<file path="src/rtl/clock_disp_pkg.sv">
// Shared constants and types for the clock display scanner: active-low segment
// patterns, blink field encodings and the legal range of each time field.
package clock_disp_pkg;

  // Segment order is {g,f,e,d,c,b,a}; a 0 lights the segment.
  localparam logic [6:0] SEG_0     = 7'h40;
  localparam logic [6:0] SEG_1     = 7'h79;
  localparam logic [6:0] SEG_2     = 7'h24;
  localparam logic [6:0] SEG_3     = 7'h30;
  localparam logic [6:0] SEG_4     = 7'h19;
  localparam logic [6:0] SEG_5     = 7'h12;
  localparam logic [6:0] SEG_6     = 7'h02;
  localparam logic [6:0] SEG_7     = 7'h78;
  localparam logic [6:0] SEG_8     = 7'h00;
  localparam logic [6:0] SEG_9     = 7'h10;
  localparam logic [6:0] SEG_BLANK = 7'h7F;

  typedef enum logic [1:0] {
    BLINK_NONE = 2'd0,
    BLINK_SEC  = 2'd1,
    BLINK_MIN  = 2'd2,
    BLINK_HR   = 2'd3
  } blink_sel_e;

  localparam logic [5:0] SEC_MAX = 6'd59;
  localparam logic [5:0] MIN_MAX = 6'd59;
  localparam logic [4:0] HR_MAX  = 5'd23;

  typedef struct packed {
    logic [3:0] tens;
    logic [3:0] ones;
  } bcd_t;

endpackage

</file>
<file path="src/rtl/clock_disp_scan_seg7_dec.sv">
// Combinational decimal digit to active-low seven-segment pattern.
module seg7_dec
  import clock_disp_pkg::*;
(
  input  logic [3:0] digit,
  output logic [6:0] seg
);

  always_comb begin
    seg = SEG_BLANK;
    case (digit)
      4'd0:    seg = SEG_0;
      4'd1:    seg = SEG_1;
      4'd2:    seg = SEG_2;
      4'd3:    seg = SEG_3;
      4'd4:    seg = SEG_4;
      4'd5:    seg = SEG_5;
      4'd6:    seg = SEG_6;
      4'd7:    seg = SEG_7;
      4'd8:    seg = SEG_8;
      4'd9:    seg = SEG_9;
      default: seg = SEG_BLANK;
    endcase
  end

endmodule

</file>
<file path="src/rtl/clock_disp_scan.sv">
// Captures hh:mm:ss atomically on upd and scans the six digits onto a
// multiplexed common-anode display with blinking colon and optional field blink.
module clock_disp_scan
  import clock_disp_pkg::*;
#(
  parameter int SCAN_DIV  = 50000,
  parameter int BLINK_DIV = 125
) (
  input  logic       clk,
  input  logic       rst,
  input  logic [5:0] sec,
  input  logic [5:0] min,
  input  logic [4:0] hr,
  input  logic       upd,
  input  logic [1:0] blink_sel,
  output logic [5:0] an,
  output logic [6:0] seg,
  output logic       dp,
  output logic       bad
);

  localparam int PW = $clog2(SCAN_DIV);
  localparam int FW = (BLINK_DIV > 1) ? $clog2(BLINK_DIV) : 1;
  localparam logic [PW-1:0] PRESC_LAST = PW'(SCAN_DIV - 1);
  localparam logic [FW-1:0] FRAME_LAST = FW'(BLINK_DIV - 1);

  // Tens/ones of a value below 60 via a descending compare/subtract ladder.
  function automatic bcd_t split_bcd(input logic [5:0] v);
    bcd_t r;
    if (v >= 6'd50) begin
      r.tens = 4'd5; r.ones = 4'(v - 6'd50);
    end else if (v >= 6'd40) begin
      r.tens = 4'd4; r.ones = 4'(v - 6'd40);
    end else if (v >= 6'd30) begin
      r.tens = 4'd3; r.ones = 4'(v - 6'd30);
    end else if (v >= 6'd20) begin
      r.tens = 4'd2; r.ones = 4'(v - 6'd20);
    end else if (v >= 6'd10) begin
      r.tens = 4'd1; r.ones = 4'(v - 6'd10);
    end else begin
      r.tens = 4'd0; r.ones = v[3:0];
    end
    return r;
  endfunction

  logic [5:0]    sec_q, sec_d;
  logic [5:0]    min_q, min_d;
  logic [4:0]    hr_q, hr_d;
  logic [PW-1:0] presc_q, presc_d;
  logic [2:0]    idx_q, idx_d;
  logic [FW-1:0] frame_q, frame_d;
  logic          phase_q, phase_d;
  logic [5:0]    an_q, an_d;
  logic [6:0]    seg_q, seg_d;
  logic          dp_q, dp_d;
  logic          bad_q, bad_d;

  logic          upd_ok;
  logic          presc_wrap;
  logic          idx_wrap;
  bcd_t          sec_bcd, min_bcd, hr_bcd;
  logic [3:0]    digit;
  logic [6:0]    dec_seg;
  logic [1:0]    idx_field;
  logic          blink_hit;

  // A strobe with any out-of-range field is dropped whole so the shadow never
  // holds a mixed old/new time.
  always_comb begin
    upd_ok = (sec <= SEC_MAX) && (min <= MIN_MAX) && (hr <= HR_MAX);
    sec_d  = sec_q;
    min_d  = min_q;
    hr_d   = hr_q;
    if (upd && upd_ok) begin
      sec_d = sec;
      min_d = min;
      hr_d  = hr;
    end
    bad_d = upd && !upd_ok;
  end

  always_comb begin
    presc_wrap = (presc_q == PRESC_LAST);
    idx_wrap   = presc_wrap && (idx_q == 3'd5);
    presc_d    = presc_wrap ? '0 : presc_q + 1'b1;
    idx_d      = idx_q;
    if (presc_wrap) begin
      idx_d = (idx_q == 3'd5) ? 3'd0 : idx_q + 3'd1;
    end
    frame_d = frame_q;
    phase_d = phase_q;
    if (idx_wrap) begin
      if (frame_q == FRAME_LAST) begin
        frame_d = '0;
        phase_d = ~phase_q;
      end else begin
        frame_d = frame_q + 1'b1;
      end
    end
  end

  always_comb begin
    sec_bcd = split_bcd(sec_q);
    min_bcd = split_bcd(min_q);
    hr_bcd  = split_bcd({1'b0, hr_q});
    case (idx_q)
      3'd0:    digit = sec_bcd.ones;
      3'd1:    digit = sec_bcd.tens;
      3'd2:    digit = min_bcd.ones;
      3'd3:    digit = min_bcd.tens;
      3'd4:    digit = hr_bcd.ones;
      3'd5:    digit = hr_bcd.tens;
      default: digit = 4'hF;
    endcase
  end

  seg7_dec u_dec (
    .digit (digit),
    .seg   (dec_seg)
  );

  // Digit pairs map onto blink_sel codes 1..3 (sec, min, hr).
  always_comb begin
    idx_field = 2'(idx_q[2:1] + 2'd1);
    blink_hit = phase_q && (blink_sel != BLINK_NONE) && (blink_sel == idx_field);
    an_d      = (presc_q == '0) ? 6'h3F : ~(6'd1 << idx_q);
    seg_d     = blink_hit ? SEG_BLANK : dec_seg;
    dp_d      = !(((idx_q == 3'd2) || (idx_q == 3'd4)) && !phase_q);
  end

  always_ff @(posedge clk) begin
    if (rst) begin
      sec_q   <= '0;
      min_q   <= '0;
      hr_q    <= '0;
      presc_q <= '0;
      idx_q   <= '0;
      frame_q <= '0;
      phase_q <= 1'b0;
      an_q    <= 6'h3F;
      seg_q   <= SEG_BLANK;
      dp_q    <= 1'b1;
      bad_q   <= 1'b0;
    end else begin
      sec_q   <= sec_d;
      min_q   <= min_d;
      hr_q    <= hr_d;
      presc_q <= presc_d;
      idx_q   <= idx_d;
      frame_q <= frame_d;
      phase_q <= phase_d;
      an_q    <= an_d;
      seg_q   <= seg_d;
      dp_q    <= dp_d;
      bad_q   <= bad_d;
    end
  end

  assign an  = an_q;
  assign seg = seg_q;
  assign dp  = dp_q;
  assign bad = bad_q;

endmodule

</file>
<file path="config.mk">
export PLATFORM = asap7
export DESIGN_NAME = clock_disp_scan
export DESIGN_NICKNAME = d
export VERILOG_FILES = /design/src/rtl/clock_disp_pkg.sv /design/src/rtl/clock_disp_scan_seg7_dec.sv /design/src/rtl/clock_disp_scan.sv
export SDC_FILE = /design/constraint.sdc
export NUM_CORES = 1
export LEC_CHECK = 0
export ABC_AREA = 1
export BUFFER_PORTS_ARGS = -buffer_cell BUFx4_ASAP7_75t_R
export CORE_AREA = 1.2 1.2 11.9 12.1
export CORNER = WC
export DETAILED_ROUTE_END_ITERATION = 8
export DIE_AREA = 0 0 13.1 13.3
export GPL_TIMING_DRIVEN = 1
export PLACE_DENSITY_LB_ADDON = 0.08
export SYNTH_ARGS = -nofsm -noshare
export SYNTH_HDL_FRONTEND = slang
export SYNTH_SLANG_ARGS = --single-unit
</file>
<file path="constraint.sdc">
# times in ps, capacitances in fF
create_clock -name clk -period 675 [get_ports clk]
set_clock_uncertainty 20 [all_clocks]
set_input_delay 101.25 -clock clk [delete_from_list [all_inputs] [get_ports clk]]
set_output_delay 101.25 -clock clk [all_outputs]
set_load 2 [all_outputs]
</file>
==> qor.csv, run 1 <==
stage,metric,value,unit
cts,Bufs on Longest Clock Path,2,
worst_setup_path,cells traversed along the worst timing path,NOR2x1 > AOI21x1 > OAI21x1 > AOI21x1 > XOR2x1 > NAND2x2 > NAND2x2 > INVx3 > NAND2x1 > AOI21x1 > OAI21x1,
yosys,mean instance size in the synthesized netlist,0.1180,um^2
grt,total routing usage reported by global routing,6.803,%
die,standard-cell row count,39,
placed_design,DP Area,58.39,um^2
drt,detail-routed via count per cell,6.346,
yosys,total number of yosys warnings,1,
job,Max-cap violations,0,
drt,DRC Markers,0,
cts,sinks on the clock net,59,
placed_design,count of buffers from port buffering,36,
yosys,count of unique library cells instantiated by Yosys,36,
sta,worst hold slack,30.78,ps
drt,drt total wl,914,um
drt,post-route ant nets,0,
yosys,cells after synthesis,476,
grt,maximum number of pins on one net before global-route repair,35,
worst_setup_path,highest-delay cell along the critical path,DFFHQNx1_ASAP7_75t_R,
placed_design,half-perimeter wire length after detailed placement,718.9,um
finish,fin area,59.62,um^2
die,DIE WIDTH,13.10,um
die,Core Box Area,112.0,um^2
power,Tot Pwr,0.1969,mW
finish,post-layout net count,507,
worst_setup_path,cell with the most instances on the worst path,AOI21x1_ASAP7_75t_R,
power,Max VDD drop,0.001535,V
sta,worst relative slew slack,46.18,%
die,initial core utilization,50.12,%
cts,number of clock buffers inserted by TritonCTS,9,
finish,Layout Cells excl Fill,564,
cts,H-tree levels,3,
sta,final critical-path required period,555.0,ps
worst_setup_path,Crit Path Category,flip-flop to flip-flop,
finish,number of diodes,0,
finish,area added between synthesis and finish,6.179,%
sta,RSZ-0062 raised after global routing,false,
finish,most frequent standard cell in the layout excluding fill and tap cells,INVx1_ASAP7_75t_R,
sta,final max-slew violation count,0,
die,Die Area,174.2,um^2
worst_setup_path,nature of the critical path startpoint,flip-flop,
grt,number of global-route vias before repair,3463,
cts,postcts setup bufs,0,
worst_setup_path,cell family contributing the most delay on the critical path,compound AO/OA/AOI/OAI gates,
power,cell area power density,3303,mW/mm^2
cts,root buffer cell,BUFx4_ASAP7_75t_R,
drt,final routed wire length divided by cell count,1.621,um
cts,post-cts resize count,0,
cts,worst skew pair latency,88,ps
die,vertical die dimension,13.30,um
sta,maximum clock rate,1802,MHz
yosys,nets in the synthesized netlist,498,
worst_setup_path,required time reported for the critical path endpoint,720,ps
sta,"Setup violations, final",0,
worst_hold_path,class of the most critical hold timing path,input pin to flip-flop,
power,Static Leak,691.6,nW
yosys,"Seq/Total Area, Yosys",30.64,%
worst_setup_path,maximum fanout encountered on the critical timing path,10,
cts,cts hold-fix bufs,0,
drt,first drt pass iteration count,2,
sta,final cycle utilization of the critical path,82.22,%
sta,count of final hold-check violations,0,
cts,clock tree from TritonCTS,built,
yosys,Post-Synthesis Cell Area,56.15,um^2
placed_design,last weighted congestion value of the routability-driven placer,0.5324,
drt,initial DRC count,45,
die,# IOs,37,
worst_setup_path,critical path data arrival time,600,ps
yosys,top cells by area in the synthesized netlist,"DFFHQNx1_ASAP7_75t_R 31%, NAND2x1_ASAP7_75t_R 8.7%, AOI21x1_ASAP7_75t_R 7.1%",
yosys,share of the synthesized area in the top cell type,30.64,%
grt,overflow left after global routing,0,
worst_setup_path,CP Buf/Inv Count,1,
sta,Final TNS setup,0,ps
finish,fraction of layout instances using a drive strength above 1,25.93,%
worst_setup_path,category of the worst setup path capture point,flip-flop,
grt,wire length of the first global-routing pass,1.537,mm
drt,total number of vias,3579,
yosys,cell type with the largest total area after synthesis,DFFHQNx1_ASAP7_75t_R,
outcome,outcome,"complete, no violations",
yosys,post-synthesis sequential element count,59,
worst_setup_path,delay of the slowest cell on the worst path,144,ps
finish,"commonest cells after routing, fill and taps aside","71 x INVx1_ASAP7_75t_R, 59 x DFFHQNx1_ASAP7_75t_R, 56 x NAND2x1_ASAP7_75t_R",
sta,measured slew at the worst slew-check pin,172.2,ps
cts,"CTS clk-pin slew, worst paths",28,ps
placed_design,post-placement cell count,552,
## where the power goes
group	internal, mW	switching, mW
clock	0.0240	0.0263
sequential	0.0885	0.00572
combinational	0.0235	0.0282
total	0.136	0.0602
## cell usage after synthesis, drive strengths merged
master and n:
AO32 2, AOI22 1, OR5 2, OR3 7
XOR2 3, OAI21 34, AND3 20, AO21 15
OA21 11, AOI21 34, NAND3 7, AOI211 2
OR4 2, AND2 16, OA211 20, INV 82
NAND2 63, DFFHQN 59, NOR3 5, NOR2 43
BUF 40, XNOR2 3, AND4 5
## flip-flops by register name, indices dropped and copies added, names as in the netlist
signal / flops
frame_q: 7
hr_q: 5
dp: 1
sec_q: 6
phase_q: 1
idx_q: 3
bad: 1
an: 6
presc_q: 16
min_q: 6
seg: 7
## final timing paths
path	startpoint	end	depth (start not counted)	slack [ps]
setup / recovery	sec_q[3]	seg[1]	11	120
hold / removal	upd	bad	2	31
setup reg to reg	sec_q[3]	seg[1]	11	120
hold reg to reg	presc_q[7]	presc_q[7]	1	73
## area by class of cell
class / count / area, um^2
Multi-Input combinational cell: 295 / 31.27
Sequential cell: 59 / 17.20
Fill cell: 631 / 52.40
Tap cell: 78 / 2.274
Timing Repair Buffer: 38 / 3.835
Inverter: 82 / 3.805
Clock buffer: 12 / 1.225
## routing by layer
layer	track usage [%]	wire length, um	vias to the layer above
M7	0	0	-
M6	0	0	0
M5	2.687	41	0
M4	2.069	45	44
M3	13.56	460	110
M2	14.89	366	1899
M1	-	-	1526
## logic make-up after synthesis
kind of cell	share of synthesized area, %
simple gates	30.02
compound gates	23.94
flops	30.64
xor+xnor	1.740
buf+inv	13.66
## per-stage QoR
stage,setup slack (ps),util (%)
after floorplan,190.6,-
after global placement,129.7,52.13
after detailed placement,119.0,52.13
after CTS,116.0,53.22
after global routing,94.56,53.22
final,120.0,53.22
No activity file was read; power rests on OpenSTA's default activity.
==> inputs of run 2 (changes only) <==
--- a/config.mk
+++ b/config.mk
@@ -5,12 +5,12 @@
 export SDC_FILE = /design/constraint.sdc
 export NUM_CORES = 1
 export LEC_CHECK = 0
-export ABC_AREA = 1
+export ABC_AREA = 0
 export BUFFER_PORTS_ARGS = -buffer_cell BUFx4_ASAP7_75t_R
-export CORE_AREA = 1.2 1.2 11.9 12.1
+export CORE_AREA = 1.2 1.2 11.3 11.5
 export CORNER = WC
 export DETAILED_ROUTE_END_ITERATION = 8
-export DIE_AREA = 0 0 13.1 13.3
+export DIE_AREA = 0 0 12.5 12.7
 export GPL_TIMING_DRIVEN = 1
 export PLACE_DENSITY_LB_ADDON = 0.08
 export SYNTH_ARGS = -nofsm -noshare
==> constraint.sdc (replaced) <==
# times in ps, capacitances in fF
create_clock -name clk -period 520 [get_ports clk]
set_clock_uncertainty 20 [all_clocks]
set_input_delay 78 -clock clk [delete_from_list [all_inputs] [get_ports clk]]
set_output_delay 78 -clock clk [all_outputs]
set_load 2 [all_outputs]
==> run 2 against run 1 <==
  * The flow now finishes with violations (negative setup slack)
  * Via count grew 6.4%
  * Combinational power grew 35%
  * Sequential share of layout area shrank 0.85 points
  * Non-clock buffer count grew 81
  * Critical endpoint is now presc_q[15]
  * Clock-buffer cell count shrank 1
  * Largest cell class unchanged
  * Largest power group unchanged
==> qor.csv, run 2 <==
stage,metric,value,unit,change
cts,number of clock buffers inserted by TritonCTS,9,,unchanged
die,initial core utilization,49.78,%,-0.34 points
power,Max VDD drop,0.001758,V,+15%
yosys,post-synthesis compound-gate area fraction,21.77,%,-2.2 points
power,Static Leak,801.4,nW,+16%
yosys,most used flip-flop cell after synthesis,DFFHQNx1_ASAP7_75t_R,,
worst_setup_path,critical path data arrival time,592,ps,-7 ps
yosys,share of async-settable or async-resettable flops after synthesis,0,%,unchanged
placed_design,count of buffers from port buffering,36,,unchanged
yosys,"Seq/Total Area, Yosys",34.44,%,+3.8 points
die,standard-cell row count,37,,-5.1%
finish,fraction of layout instances using a drive strength above 1,44.75,%,+19 points
drt,drt total wl,901,um,-1.4%
yosys,cells after synthesis,412,,-13%
yosys,nets in the synthesized netlist,434,,-13%
die,# IOs,37,,unchanged
grt,number of global-route vias before repair,3499,,+1.0%
yosys,most frequent cell after synthesis,DFFHQNx1_ASAP7_75t_R,,
sta,worst relative slew slack,65.88,%,+20 points
sta,count of final hold-check violations,0,,unchanged
yosys,largest family of logic cells by synthesized area,simple AND/OR/NAND/NOR gates,,
outcome,violations in the final reports,negative setup slack,,
drt,DRC Markers,0,,unchanged
grt,wire length of the first global-routing pass,1.524,mm,-0.85%
sta,measured slew at the worst slew-check pin,109.2,ps,-63.04 ps
yosys,cell type with the largest total area after synthesis,DFFHQNx1_ASAP7_75t_R,,
sta,final cycle utilization of the critical path,103.0,%,+21 points
die,Die Area,158.8,um^2,-8.9%
finish,area taken by flip-flops and latches,17.20,um^2,unchanged
power,Tot Pwr,0.2714,mW,+38%
yosys,mean instance size in the synthesized netlist,0.1212,um^2,+2.8%
worst_setup_path,nature of the critical path startpoint,flip-flop,,
sta,maximum clock rate,1866,MHz,+3.6%
grt,overflow left after global routing,0,,unchanged
yosys,xor/xnor cell area share of the yosys netlist,4.174,%,+2.4 points
finish,fin area,61.43,um^2,+3.0%
worst_hold_path,class of the most critical hold timing path,input pin to flip-flop,,
finish,"commonest cells after routing, fill and taps aside","78 x BUFx2_ASAP7_75t_R, 59 x DFFHQNx1_ASAP7_75t_R, 40 x NAND2x1_ASAP7_75t_R",,
die,Core Box Area,100.3,um^2,-10%
yosys,share of the synthesized area in the top cell type,34.44,%,+3.8 points
sta,Setup WS post-layout,-15.84,ps,-135.8 ps
sta,"Setup violations, final",7,,+7
outcome,outcome,finished with violations,,
finish,footprint of the multi-input gates,27.94,um^2,-11%
placed_design,half-perimeter wire length after detailed placement,682.2,um,-5.1%
cts,Bufs on Longest Clock Path,2,,unchanged
drt,total number of vias,3809,,+6.4%
drt,first drt pass iteration count,4,,+2
finish,post-layout net count,522,,+3.0%
yosys,post-synthesis sequential element count,59,,unchanged
finish,number of flip-flops under the largest register name,16,,unchanged
finish,register bank with the most flops,presc_q,,
yosys,Post-Synthesis Cell Area,49.95,um^2,-11%
drt,initial DRC count,48,,+6.7%
worst_setup_path,Crit Path Category,flip-flop to flip-flop,,
finish,core occupancy in the finished layout,61.22,%,+8.0 points
die,vertical die dimension,12.70,um,-4.5%
yosys,post-synthesis adder-cell area fraction,0.5254,%,+0.53 points
finish,number of diodes,0,,unchanged
cts,clock tree from TritonCTS,built,,
worst_setup_path,category of the worst setup path capture point,flip-flop,,
finish,most frequent standard cell in the layout excluding fill and tap cells,BUFx2_ASAP7_75t_R,,
drt,post-route ant nets,0,,unchanged
sta,RSZ-0062 raised after global routing,true,,
yosys,total number of yosys warnings,1,,unchanged
grt,maximum number of pins on one net before global-route repair,28,,-20%
finish,area added between synthesis and finish,22.97,%,
drt,detail-routed via count per cell,6.579,,+3.7%
worst_setup_path,cell with the most instances on the worst path,OR4x1_ASAP7_75t_R,,
worst_setup_path,delay of the slowest cell on the worst path,91,ps,-53 ps
yosys,Commonest cells post-synth,"59 x DFFHQNx1_ASAP7_75t_R, 41 x BUFx2_ASAP7_75t_R, 41 x NAND2x1_ASAP7_75t_R",,
worst_setup_path,required time reported for the critical path endpoint,577,ps,-143 ps
cts,worst skew pair latency,97,ps,+9 ps
cts,H-tree levels,3,,unchanged
drt,final routed wire length divided by cell count,1.556,um,-4.0%
yosys,count of unique library cells instantiated by Yosys,32,,-11%
sta,final max-slew violation count,0,,unchanged
placed_design,DP Area,57.33,um^2,-1.8%
sta,final critical-path required period,535.8,ps,-19.17 ps
cts,root buffer cell,BUFx2_ASAP7_75t_R,,
yosys,fraction of the mapped netlist area in simple logic gates,29.31,%,-0.71 points
job,Max-cap violations,0,,unchanged
die,DIE WIDTH,12.50,um,-4.6%
worst_setup_path,cells traversed along the worst timing path,OR4x1 > OR4x1 > OR3x1 > OR2x2 > OR3x1 > OR4x1 > XOR2x2 > AND2x2,,
worst_setup_path,maximum fanout encountered on the critical timing path,2,,-8
finish,filler instances,539,,-15%
cts,"CTS clk-pin slew, worst paths",54,ps,+25 ps
grt,total routing usage reported by global routing,7.131,%,+0.33 points
cts,sinks on the clock net,59,,unchanged
power,cell area power density,4418,mW/mm^2,+34%
yosys,top cells by area in the synthesized netlist,"DFFHQNx1_ASAP7_75t_R 34%, NAND2x1_ASAP7_75t_R 7.2%, BUFx2_ASAP7_75t_R 6.0%",,
placed_design,last weighted congestion value of the routability-driven placer,0.5819,,+9.3%
worst_setup_path,highest-delay cell along the critical path,DFFHQNx1_ASAP7_75t_R,,
worst_setup_path,Worst R2R Setup Slack,-16,ps,-136 ps
## run 2: kinds of logic (layout without fill, tap and decap cells)
kind of cell | Yosys count | after routing
and+or+nand+nor | 162 | 162
AOI/OAI and AO/OA | 93 | 93
adders and majority gates | 2 | 2
xor gates and xnor gates | 13 | 13
buffers and inverters | 83 | 176
DFF | 59 | 59
## run 2: cell type report
cell class,instances,share of cell area [%]
well taps,74,3.513
clock inverters,5,1.116
clock buffers,11,2.113
repair buffers,119,16.73
flip-flops and latches,59,28.01
inverters,41,3.038
multi-input cells,270,45.48
## run 2: per-layer routing
metal  wire length [um]  track usage, %  vias up
M7                    0               0        -
M6                    0               0        0
M5                   15           1.764        0
M4                   76           3.243       17
M3                  413           12.72      153
M2                  396           17.38     2039
M1                    -               -     1600
## run 2: repair_timing
action,CTS,global route
setup buffers,12,13
hold buffers,1,0
resized for setup,2,3
cloned,0,0
endpoints found under the setup margin,10,15
pin swaps,6,4
hold endpoints to repair,1,0
## run 2: where the power goes
group | switching [mW] | internal [mW] | leakage, nW
Clock | 0.0437 | 0.0397 | 30.5
Sequential | 0.00432 | 0.113 | 165
Combinational | 0.0306 | 0.0393 | 606
Total | 0.0786 | 0.192 | 801
## run 2: path summary, 6_finish.rpt
kind / startpoint / endpoint / cells past startpoint
setup / recovery: presc_q[0] / presc_q[15] / 8
hold / removal: rst / frame_q[1] / 3
setup reg to reg: presc_q[0] / presc_q[15] / 8
hold reg to reg: frame_q[2] / frame_q[2] / 2
## run 2: critical path: cells and delay by family (launching register included)
family / cells / cell delay [ps]
flip-flops: 1 / 91
XOR/XNOR: 1 / 52
AND/OR/NAND/NOR: 7 / 353
## run 2: metrics by stage
| step | setup slack (ps) | cells | setup TNS, ps | hold slack, ps |
|---|---|---|---|---|
| detailed placement | -10.04 | 537 | -17.70 | 82.86 |
| global route | -33.28 | 579 | -245.9 | 0.5443 |
| floorplan | -102.5 | 412 | -301.0 | 52.82 |
| global placement | -5.063 | 537 | -7.023 | 82.90 |
| finish | -15.84 | 579 | -60.55 | 8.488 |
| CTS | -16.60 | 566 | -45.78 | 5.727 |
==> inputs of run 3 (changes only) <==
--- a/config.mk
+++ b/config.mk
@@ -7,12 +7,13 @@
 export LEC_CHECK = 0
 export ABC_AREA = 0
 export BUFFER_PORTS_ARGS = -buffer_cell BUFx4_ASAP7_75t_R
-export CORE_AREA = 1.2 1.2 11.3 11.5
+export CORE_AREA = 1 1 11.1 11.3
 export CORNER = WC
 export DETAILED_ROUTE_END_ITERATION = 8
-export DIE_AREA = 0 0 12.5 12.7
+export DIE_AREA = 0 0 12.1 12.3
 export GPL_TIMING_DRIVEN = 1
 export PLACE_DENSITY_LB_ADDON = 0.08
+export RECOVER_POWER = 50
 export SYNTH_ARGS = -nofsm -noshare
 export SYNTH_HDL_FRONTEND = slang
 export SYNTH_SLANG_ARGS = --single-unit
==> run 3 against run 2 <==
  * The flow still finishes with violations (negative setup slack)
  * Maximum frequency up 0.18%
  * Via count down 1.7%
  * Wire length fell by 1.3%
  * Register-to-register slack barely moved
  * Highest routed layer unchanged
  * Sequential power hardly changed
  * Critical endpoint unchanged
  * Critical path type unchanged
  * Largest power group unchanged
  * Worst setup slack improved by 0.94 ps
  * Clock-buffer cell count stayed put
==> qor.csv, run 3 (synthesis gave the netlist of run 2 again) <==
stage,metric,value,unit,change
grt,maximum number of pins on one net before global-route repair,28,,unchanged
sta,measured slew at the worst slew-check pin,170.5,ps,+61.30 ps
finish,number of diodes,0,,unchanged
finish,"commonest cells after routing, fill and taps aside","73 x BUFx2_ASAP7_75t_R, 59 x DFFHQNx1_ASAP7_75t_R, 39 x NAND2x1_ASAP7_75t_R",,
cts,clock tree from TritonCTS,built,,
cts,number of clock buffers inserted by TritonCTS,9,,unchanged
drt,initial DRC count,54,,+13%
finish,area added between synthesis and finish,21.37,%,
finish,area taken by flip-flops and latches,17.20,um^2,unchanged
sta,Setup WS post-layout,-14.89,ps,+0.9439 ps
finish,number of flip-flops under the largest register name,16,,unchanged
finish,filler instances,556,,+3.2%
power,cell area power density,4199,mW/mm^2,-5.0%
worst_setup_path,Crit Path Category,flip-flop to flip-flop,,
sta,worst relative slew slack,46.72,%,-19 points
die,vertical die dimension,12.30,um,-3.1%
drt,total number of vias,3744,,-1.7%
drt,first drt pass iteration count,3,,-1
sta,maximum clock rate,1870,MHz,+0.18%
die,DIE WIDTH,12.10,um,-3.2%
die,initial core utilization,49.78,%,unchanged
worst_setup_path,maximum fanout encountered on the critical timing path,2,,unchanged
sta,Final TNS setup,-40.76,ps,+19.79 ps
worst_setup_path,cells traversed along the worst timing path,OR4x1 > OR4x1 > OR3x1 > OR2x2 > OR3x1 > OR4x1 > XOR2x2 > AND2x2,,
grt,overflow left after global routing,0,,unchanged
die,Core Box Area,100.3,um^2,unchanged
cts,H-tree levels,3,,unchanged
sta,count of final hold-check violations,0,,unchanged
outcome,outcome,finished with violations,,
grt,total routing usage reported by global routing,7.476,%,+0.35 points
sta,final max-slew violation count,0,,unchanged
sta,worst hold slack,8.529,ps,+0.04155 ps
outcome,violations in the final reports,negative setup slack,,
drt,DRC Markers,0,,unchanged
grt,wire length of the first global-routing pass,1.467,mm,-3.7%
grt,number of global-route vias before repair,3396,,-2.9%
cts,root buffer cell,BUFx2_ASAP7_75t_R,,
sta,RSZ-0062 raised after global routing,true,,
sta,"Setup violations, final",4,,-3
worst_setup_path,highest-delay cell along the critical path,DFFHQNx1_ASAP7_75t_R,,
sta,final cycle utilization of the critical path,102.9,%,-0.18 points
power,Static Leak,788.7,nW,-1.6%
die,Die Area,148.8,um^2,-6.2%
power,Max VDD drop,0.001675,V,-4.7%
drt,final routed wire length divided by cell count,1.546,um,-0.65%
placed_design,count of buffers from port buffering,36,,unchanged
worst_setup_path,delay of the slowest cell on the worst path,90,ps,about the same
cts,worst skew pair latency,98,ps,about the same
worst_setup_path,cell with the most instances on the worst path,OR4x1_ASAP7_75t_R,,
placed_design,last weighted congestion value of the routability-driven placer,0.5760,,-1.0%
finish,most frequent standard cell in the layout excluding fill and tap cells,BUFx2_ASAP7_75t_R,,
cts,Bufs on Longest Clock Path,2,,unchanged
cts,"CTS clk-pin slew, worst paths",52,ps,about the same
finish,register bank with the most flops,presc_q,,
worst_hold_path,class of the most critical hold timing path,input pin to flip-flop,,
placed_design,half-perimeter wire length after detailed placement,671,um,-1.6%
finish,post-layout net count,518,,-0.77%
drt,drt total wl,889,um,-1.3%
finish,fraction of layout instances using a drive strength above 1,44.91,%,+0.16 points
die,# IOs,37,,unchanged
drt,post-route ant nets,0,,unchanged
worst_setup_path,required time reported for the critical path endpoint,578,ps,about the same
worst_setup_path,critical path data arrival time,593,ps,about the same
finish,footprint of the multi-input gates,28.05,um^2,+0.42%
sta,final critical-path required period,534.9,ps,-0.9439 ps
worst_setup_path,nature of the critical path startpoint,flip-flop,,
cts,sinks on the clock net,59,,unchanged
job,Max-cap violations,0,,unchanged
die,standard-cell row count,37,,unchanged
worst_setup_path,category of the worst setup path capture point,flip-flop,,
drt,detail-routed via count per cell,6.511,,-1.0%
run 3: worst paths after layout:
check / endpoint / cells after the start / slack, ps / from
worst max-delay path: presc_q[15] / 8 / -15 / presc_q[3]
worst min-delay path: frame_q[1] / 3 / 9 / rst
worst max register to register: presc_q[15] / 8 / -15 / presc_q[3]
worst min register to register: frame_q[6] / 2 / 80 / frame_q[6]
run 3: stage by stage:
| step | total power, mW | area (um^2) | cells | setup WS [ps] | util, % |
|---|---|---|---|---|---|
| after global placement | 0.1873 | 57.43 | 538 | -5.011 | 57.24 |
| after global routing | 0.2634 | 60.62 | 575 | -26.80 | 60.42 |
| final | 0.2545 | 60.62 | 575 | -14.89 | 60.42 |
| after CTS | 0.2530 | 59.43 | 562 | -13.85 | 59.23 |
| after detailed placement | 0.1880 | 57.43 | 538 | -11.35 | 57.24 |
| after floorplan | 0.1731 | 50.10 | 412 | -102.5 | - |
run 3: cell type report:
cell class	instances	share of cell area (%)
Sequential cell	59	28.38
Multi-Input combinational cell	270	46.27
Inverter	41	3.102
Tap cell	74	3.559
Clock inverter	5	0.7215
Clock buffer	11	1.539
Timing Repair Buffer	115	16.43
run 3: where the power goes:
group / switching (mW) / total (mW) / internal, mW
registers: 0.00422 / 0.117 / 0.113
logic: 0.0309 / 0.0705 / 0.0391
clock network: 0.0411 / 0.0666 / 0.0255
total: 0.0762 / 0.255 / 0.178
run 3: worst max-delay path, delay by kind of cell, from the launching register on:
family | cells | cell delay [ps]
simple gates | 7 | 354
flops | 1 | 90
xor+xnor | 1 | 52
run 3: metal layers:
metal	track usage (%)	vias to the layer above	wire length (um)
M5	2.348	0	19
M4	2.898	20	58
M3	13.46	142	399
M1	-	1592	-
M2	17.99	1990	411
M7	0	-	0
M6	0	0	0
run 3: timing repair:
| action | in CTS | in global routing |
|---|---|---|
| endpoints found under the setup margin | 10 | 15 |
| hold buffers | 1 | 0 |
| pin swaps | 10 | 8 |
| gates resized for setup | 2 | 10 |
| endpoints found under the hold margin | 1 | 0 |
| setup buffers | 7 | 13 |
